File: config.mk
export PLATFORM = ihp-sg13g2
export DESIGN_NAME = decodificador_seq_param
export DESIGN_NICKNAME = d
export VERILOG_FILES = /design/src/rtl/decodificador_seq_param.sv
export SDC_FILE = /design/constraint.sdc
export NUM_CORES = 1
export LEC_CHECK = 0
export BUFFER_PORTS_ARGS = -buffer_cell sg13g2_buf_2
export CORE_UTILIZATION = 47
export DETAILED_ROUTE_END_ITERATION = 8
export PLACE_DENSITY = 0.75
export SLEW_MARGIN = 30
export SYNTH_ARGS = -nofsm -noshare
export SYNTH_HDL_FRONTEND = slang
export SYNTH_SLANG_ARGS = --single-unit
export TNS_END_PERCENT = 1
File: constraint.sdc
create_clock -name clk -period 2.7 [get_ports clk]
set_input_delay 0 -clock clk [delete_from_list [all_inputs] [get_ports clk]]
set_output_delay 0 -clock clk [all_outputs]
set_load 0.005 [all_outputs]
File: src/rtl/decodificador_seq_param.sv
// decodificador_seq_param: validates a stream of codes against a programmable codebook of NSYM symbols
module decodificador_seq_param #(
  parameter int CODE_W = 7,
  parameter int NSYM = 5,
  parameter logic [NSYM*CODE_W-1:0] CODEBOOK = {7'b1011010, 7'b1101110, 7'b1111100, 7'b1000100, 7'b1100000},
  parameter logic [CODE_W-1:0] TERM_LO = 7'b1001001,
  parameter logic [CODE_W-1:0] TERM_HI = 7'b1010011,
  parameter logic [CODE_W-1:0] ABORT = 7'b1110101,
  parameter int SPLIT = 4,
  parameter int MAX_STEP = 1,
  parameter bit STRICT = 1'b0,
  parameter int MAX_LEN = 0,
  parameter int OUT_W = $clog2(NSYM+1)+1,
  parameter int LEN_W = 8
) (
  input  logic                    clk,
  input  logic                    Reset,
  input  logic [CODE_W-1:0]       Entrada,
  input  logic                    Controle,
  input  logic                    Limpar,
  input  logic                    Cfg_we,
  input  logic [$clog2(NSYM)-1:0] Cfg_addr,
  input  logic [CODE_W-1:0]       Cfg_code,
  output logic [OUT_W-1:0]        Saida,
  output logic                    Erro,
  output logic                    Fim,
  output logic [LEN_W-1:0]        Passos
);
  localparam int SW = OUT_W-1;
  localparam logic [OUT_W-1:0] E = OUT_W'(1) << (OUT_W-1);
  typedef enum logic [2:0] {S_IDLE, S_SYM, S_ERRO, S_DLO, S_DHI} state_t;
  state_t            r_state, w_state_n;
  logic [SW-1:0]     r_cur, w_cur_n, w_k, w_dist;
  logic [LEN_W-1:0]  r_passos, w_passos_n;
  logic [CODE_W-1:0] r_cb [NSYM];
  logic [OUT_W-1:0]  r_saida, w_saida_n;
  logic              r_erro, r_fim, w_hit, w_far, w_full, w_lo;
  // lowest-index codebook match for the current input code
  always_comb begin
    w_hit = 1'b0;
    w_k = '0;
    for (int i = NSYM-1; i >= 0; i--) begin
      if (r_cb[i] == Entrada) begin
        w_hit = 1'b1;
        w_k = SW'(i+1);
      end
    end
    w_dist = (w_k > r_cur) ? w_k - r_cur : r_cur - w_k;
    w_far = int'(w_dist) > MAX_STEP;
    w_full = (MAX_LEN != 0) && (int'(r_passos) >= MAX_LEN);
    w_lo = int'(r_cur) < SPLIT;
  end
  // next state, current symbol and step count; terminal states only leave via Limpar
  always_comb begin
    w_state_n = r_state;
    w_cur_n = r_cur;
    w_passos_n = r_passos;
    if (Limpar) begin
      w_state_n = S_IDLE;
      w_cur_n = '0;
      w_passos_n = '0;
    end else if (Controle && (r_state == S_IDLE || r_state == S_SYM)) begin
      if (w_hit) begin
        if (r_state == S_IDLE) begin
          w_state_n = S_SYM;
          w_cur_n = w_k;
          w_passos_n = LEN_W'(1);
        end else if (w_k == r_cur) begin
          w_state_n = STRICT ? S_ERRO : r_state;
        end else if (w_far || w_full) begin
          w_state_n = S_ERRO;
        end else begin
          w_cur_n = w_k;
          w_passos_n = r_passos + LEN_W'(r_passos != '1);
        end
      end else if (r_state == S_SYM) begin
        if (Entrada == TERM_LO) w_state_n = w_lo ? S_DLO : S_ERRO;
        else if (Entrada == TERM_HI) w_state_n = w_lo ? S_ERRO : S_DHI;
        else if (Entrada == ABORT) w_state_n = S_ERRO;
      end
    end
    w_saida_n = (w_state_n == S_IDLE) ? '0 :
                (w_state_n == S_SYM)  ? {1'b0, w_cur_n} :
                (w_state_n == S_ERRO) ? E :
                (w_state_n == S_DLO)  ? E + OUT_W'(1) : E + OUT_W'(2);
  end
  // FSM state and registered outputs
  always_ff @(posedge clk or posedge Reset) begin
    if (Reset) begin
      r_state <= S_IDLE;
      r_cur <= '0;
      r_passos <= '0;
      r_saida <= '0;
      r_erro <= 1'b0;
      r_fim <= 1'b0;
    end else begin
      r_state <= w_state_n;
      r_cur <= w_cur_n;
      r_passos <= w_passos_n;
      r_saida <= w_saida_n;
      r_erro <= w_state_n == S_ERRO;
      r_fim <= w_state_n == S_DLO || w_state_n == S_DHI;
    end
  end
  // codebook storage; a write lands at the edge so same-cycle lookups see the old entry
  always_ff @(posedge clk or posedge Reset) begin
    if (Reset) begin
      for (int i = 0; i < NSYM; i++) r_cb[i] <= CODEBOOK[i*CODE_W +: CODE_W];
    end else if (Cfg_we && int'(Cfg_addr) < NSYM) begin
      r_cb[Cfg_addr] <= Cfg_code;
    end
  end
  assign Saida = r_saida;
  assign Erro = r_erro;
  assign Fim = r_fim;
  assign Passos = r_passos;
endmodule

==> impl_results.md, run 1 <==
- Gpl congestion: ~0.50
- Fin util: 0.532
- Die Ht: around 150 um
- PwrDens: about 300 nW/um2
- Peak fanout along the critical path: 8
- Vias per cell: roughly 6.5
- Post-synth top flop: dfrbpq_1
- Skew-Pair Late Insertion Delay: roughly 0.24 ns
- Syn nets: 353
- Syn Area/Cell: between 15 and 20 um2
- Clock Skew: between 0.005 and 0.006 ns
- Leak pwr: 0.375 uW
- Crit end category: flop
- Maximum VDD drop: slightly below 0.005 V
- Max Cap Violations: 0
- CTS Sinks: 55
- Kind of critical path: reg2reg
- Final setup viols: 0
- Initial DRC count: roughly 220
- Complex-gate fraction of the synthesized area: 0.0871
- Antenna violations before repair: 0
- Most frequent cells in the layout: dfrbpq_1 (55), buf_2 (35), nand2_1 (31)
- Area share of the leading cell type in the synthesized netlist: 0.465
- Largest family of logic cells by synthesized area: simple AND/OR/NAND/NOR gates
- CP arrival: 1.94 ns
- Slew @ Worst Pin: 0.583 ns
- Slew Limit Headroom: 0.768
- Slowest stage delay, CP: between 0.2 and 0.25 ns
- Post-Synthesis Cell Area: 5790 um2
- Clock tree from TritonCTS: done
- Core Area: 11700 um2
- Share of layout cells above drive strength 1: 0.152
- Top post-synthesis cells by area: dfrbpq_1 (47%), mux2_1 (7.2%), xnor2_1 (6.0%), xor2_1 (4.3%), o21ai_1 (4.1%)
- Max Freq: approximately 550 MHz
- Cts repair resizes: 0
- 1st-pass router iterations: 4
- Clock buffer depth: 2
- Register area share after synthesis: 0.465
- Vias in the first global route: ~2.6k
- Unrepaired setup endpoints after global routing: no
- Startpoint Class: flop
- Antenna Nets Post-Route: 0
- CTS root buffer: buf_4
- Xor/xnor share of the synthesized area: 0.103
- Design Power: around 1800 uW
- Die Wd: 146 um
- Clock-pin slew on the worst setup and hold paths: roughly 0.05 ns
- Synth unique cells: 37
- Final period util: 0.679
- Crit-path slowest cell: nor4_2
- Port Buffers: 35
- Final Critical Period: between 1.5 and 2 ns
- Final nets: 404
- DR WL/cell: 26.7 um
- Initial Util: 0.495
- Fin Setup TNS: 0 ns
- CTS Hold Bufs: 8
- GRT Overall Usage: 0.0678
- Yosys reg bits: between 50 and 60
- Pin count of the biggest net entering global routing: 9
- # Taps: 0
- YS warnings: 1
- Status: finished clean
- Total grt overflow: 0
- Most frequent CP cell: xnor2_1
- Synth Instances: roughly 330
- Final hold vios: 0
- DRC: 0
- Max Slew Vio Count: 0
- Pins over their fanout limit: 0
- Layout area overhead: 7.36%
- Antenna Cells: 0
- Post-CTS Setup Bufs: 0
- Die area: ~21000 um2
- Worst EP required: between 2 and 3 ns
- Total I/O pin count: 36
- Hold crit path type: in2reg
- Htree depth: 3
- Crit-path cells: xnor2_1 > nor3_1 > a22oi_1 > nor4_2 > xnor2_1 > a21o_1 > nand4_1 > xnor2_1 > nor2b_1
- Commonest non-fill, non-tap cell in the layout: dfrbpq_1
- CTS Buf Count: 9
- Simple-gate area share of the yosys netlist: 0.213
- Site Rows: 28
- Vias: 2477
- Total Wirelength: about 10000 um
- Synth area leader: dfrbpq_1
- DP HPWL: ~7900 um
- Mux cell area share after synthesis: 0.0721
- Global-route wire length before repair: about 17000 um
## cells in the mapped netlist, types with 2 or more instances
master / number
buf_1: 3
a21oi_1: 10
nor2b_1: 6
nand2_1: 31
nor4_2: 5
nand2_2: 3
a21o_1: 6
o21ai_1: 26
nor3_1: 10
xnor2_1: 24
a221oi_1: 3
xor2_1: 17
dfrbpq_1: 55
nand4_1: 11
nand3_1: 10
mux2_1: 23
nor4_1: 2
or3_1: 2
buf_2: 3
buf_8: 3
and2_1: 13
and3_1: 6
or2_1: 4
inv_1: 17
a22oi_1: 4
nand2b_1: 2
buf_4: 6
nor2_1: 17
## path summary, 6_finish.rpt
check	startpoint	endpoint	slack, ns	depth (start not counted)
setup / recovery	r_cb[13]	Passos[3]	0.87	9
hold / removal	Cfg_addr[2]	r_cb[1]	0.04	3
setup reg to reg	r_cb[13]	Passos[3]	0.87	9
hold reg to reg	r_cb[4]	r_cb[4]	0.30	2
max in group asynchronous	Reset	r_cb[16]	1.82	5
min in group asynchronous	Reset	Passos[4]	0.11	2
## power by group
group	internal (uW)	switching, uW
clock	124	170
sequential	1230	48.4
combinational	121	131
total	1480	350
## critical path, delay by kind of cell, from the launching register on
family,cells,cell delay (ns)
DFF,1,0.20
AOI/OAI and AO/OA,2,0.39
and+or+nand+nor,4,0.74
xor gates and xnor gates,3,0.37
## area by class of cell
class	instances	area, um2
timing repair buffer	56	543
fill	647	5470
multi-input combinational	243	2750
sequential	55	2690
inverter	17	92.5
clock inverter	1	5.44
clock buffer	9	131
## registers in the layout (all words and copies together) (netlist names)
name / count
r_cur: 3
Passos: 8
Fim: 1
r_cb: 35
Saida: 4
r_state: 3
Erro: 1
## per-stage QoR
stage          worst slack (ns)  instances  hold WS, ns  cell area, um2
6_report                  0.868        381       0.0373            6220
5_1_grt                   0.716        381       0.0407            6220
4_1_cts                   0.895        381       0.0269            6220
3_5_place_dp              0.925        363        0.173            5950
3_3_place_gp              0.953        363        0.178            5950
2_1_floorplan              1.17        331       0.0527            5790
## kinds of logic after synthesis
family | Yosys count
AO/OA/AOI/OAI | 50
flip-flops | 55
AND/OR/NAND/NOR | 129
XOR/XNOR | 41
multiplexers | 23
buffers and inverters | 33
## layer usage
| metal | share of wire | vias up | routed length [um] | track usage |
|---|---|---|---|---|
| Metal1 | - | 1272 | - | - |
| Metal3 | 0.44 | 52 | 4530 | 0.103 |
| Metal4 | 0.026 | 2 | 265 | 0.00152 |
| Metal5 | 0.00020 | - | 2 | 0 |
| Metal2 | 0.53 | 1151 | 5380 | 0.176 |
No activity file was read; power rests on OpenSTA's default activity.
==> run 2, diff against run 1 <==
Clock period 2.7 ns to 1.8 ns, I/O delays scaled along.
==> impl_results.md, run 2 (synthesis gave the netlist of run 1 again) <==
- Vias: 2521 (+1.8%)
- Port Buffers: 35 (unchanged)
- Fin util: 0.550 (+0.0182)
- Most frequent cells in the layout: dfrbpq_1 (54), buf_2 (39), nand2_1 (31)
- Final period util: 0.959 (+0.281)
- Crit end category: flop
- Leak pwr: 0.361 uW (-3.9%)
- Final nets: 422 (+4.5%)
- Share of layout cells above drive strength 1: 0.185 (+0.0332)
- Clock tree from TritonCTS: done
- Die Wd: 146 um (unchanged)
- Number of flip-flops under the largest register name: 35 (unchanged)
- Worst r2r src: r_cb[10]
- DR WL/cell: 26.2 um (-1.9%)
- CTS root buffer: buf_4
- Initial DRC count: 126 (-42%)
- Vias in the first global route: 2666 (+3.7%)
- 1st-pass router iterations: 4 (unchanged)
- Flop2flop setup slack: 0.07 ns (-0.79 ns)
- Total I/O pin count: 36 (unchanged)
- Metal2 WL: 5510 um (+2.3%)
- Die Ht: 146 um (unchanged)
- Slew Limit Headroom: 0.751 (-0.0162)
- Dpl ws: -0.0594 ns (-0.984 ns)
- Htree depth: 3 (unchanged)
- Die area: 21300 um2 (unchanged)
- Total Wirelength: 10500 um (+2.8%)
- Clock buffer depth: 2 (unchanged)
- Global-route wire length before repair: 17100 um (+3.3%)
- Setup WS post-layout: 0.0731 ns (-0.795 ns)
- Hold crit path type: in2async
- Total grt overflow: 0 (unchanged)
- Metal4 routed WL: 260 um (-1.9%)
- Initial Util: 0.495 (unchanged)
- Fin Setup TNS: 0 ns (unchanged)
- Layout area overhead: 11.0%
- Final Critical Period: 1.73 ns (-0.105 ns)
- Fin Hold WS: 0.0531 ns (+0.0159 ns)
- Clock-pin slew on the worst setup and hold paths: 0.05 ns (about the same)
- Sequential cell area: 2700 um2 (about the same)
- Maximum VDD drop: 0.00330 V (-32%)
- Path depth of the worst reg2reg path: 9 (unchanged)
- Antenna violations before repair: 0 (unchanged)
- Unrepaired setup endpoints after global routing: yes
- Startpoint Class: flop
- CP arrival: 1.84 ns (-0.10 ns)
- Max Cap Violations: 0 (unchanged)
- Fill count: 652 (+0.77%)
- Skew-Pair Late Insertion Delay: 0.24 ns (about the same)
- CTS Buf Count: 9 (unchanged)
- Pin count of the biggest net entering global routing: 9 (unchanged)
- Pins over their fanout limit: 0 (unchanged)
- Worst EP required: 1.91 ns (-0.90 ns)
- Final setup viols: 0 (unchanged)
- Worst r2r dst: Fim
- Kind of critical path: reg2reg
- Status: finished clean
- Metal3 wire len: 4650 um (+2.6%)
- Antenna Nets Post-Route: 0 (unchanged)
- Antenna Cells: 0 (unchanged)
- Max Freq: 579 MHz (+6.1%)
- Core Area: 11700 um2 (unchanged)
- Footprint of the multi-input gates: 2780 um2 (+1.1%)
- # Taps: 0 (unchanged)
- Clock Skew: 0.00934 ns (+0.00336 ns)
- Most flop-heavy register: r_cb
- DRC: 0 (unchanged)
- Site Rows: 28 (unchanged)
- Vias per cell: 6.32 (-2.8%)
- Max Slew Vio Count: 0 (unchanged)
- DP HPWL: 8060 um (+2.2%)
- GRT Overall Usage: 0.0695 (+0.00164)
- Commonest non-fill, non-tap cell in the layout: dfrbpq_1
- Final hold vios: 0 (unchanged)
- Slew @ Worst Pin: 0.623 ns (+0.0406 ns)
- PwrDens: 432 nW/um2 (+47%)
- Peak fanout along the critical path: 4 (-4)
- Gpl congestion: 0.499 (-0.28%)
- CTS Sinks: 55 (unchanged)
[run 2: worst max-delay path by stage]
stage	start	end	slack, ns
after floorplan	r_cb[25]	Passos[2]	0.27
after global placement	Entrada[5]	Passos[3]	0.01
after detailed placement	Entrada[5]	Passos[6]	-0.06
after CTS	r_cb[7]	Fim	0.03
after global routing	r_cb[10]	Fim	-0.06
final	r_cb[10]	Fim	0.07
[run 2: what timing repair did]
action,CTS,global route
setup endpoints to repair,6,17
gates resized for setup,1,9
hold buffers,8,0
setup buffers,1,12
hold endpoints to repair,36,0
pin swaps,1,13
[run 2: cell type report]
type / instances / area share
multi-input combinational: 243 / 0.433
timing repair buffer: 74 / 0.112
clock buffer: 9 / 0.0203
clock inverter: 1 / 0.000847
sequential: 55 / 0.419
inverter: 17 / 0.0147
[run 2: critical path, cell delays in order (launching register included)]
cell	delay, ns
dfrbpq_2	0.19
xnor2_1	0.12
nor4_2	0.24
nand2_2	0.11
a221oi_1	0.21
a22oi_1	0.17
a21oi_2	0.13
o21ai_1	0.15
or3_2	0.21
a21oi_1	0.08
[run 2: where the power goes]
group,total [uW],internal (uW),switching [uW]
combinational,406,198,208
clock,447,186,261
sequential,1920,1850,72.7
total,2770,2230,542
[run 2: stage by stage]
step | instance area [um2] | std cells | power (uW)
after detailed placement | 6020 | 368 | 2310
after CTS | 6310 | 387 | 2760
after global routing | 6430 | 399 | 2880
after floorplan | 5790 | 331 | 2220
after global placement | 6020 | 368 | 2300
final | 6430 | 399 | 2770
[run 2: per-layer routing]
| layer | vias to the layer above | share of wire | GRT usage |
|---|---|---|---|
| Metal5 | - | 0.0044 | 0 |
| Metal1 | 1309 | - | - |
| Metal2 | 1172 | 0.53 | 0.177 |
| Metal4 | 3 | 0.025 | 0 |
| Metal3 | 37 | 0.44 | 0.109 |
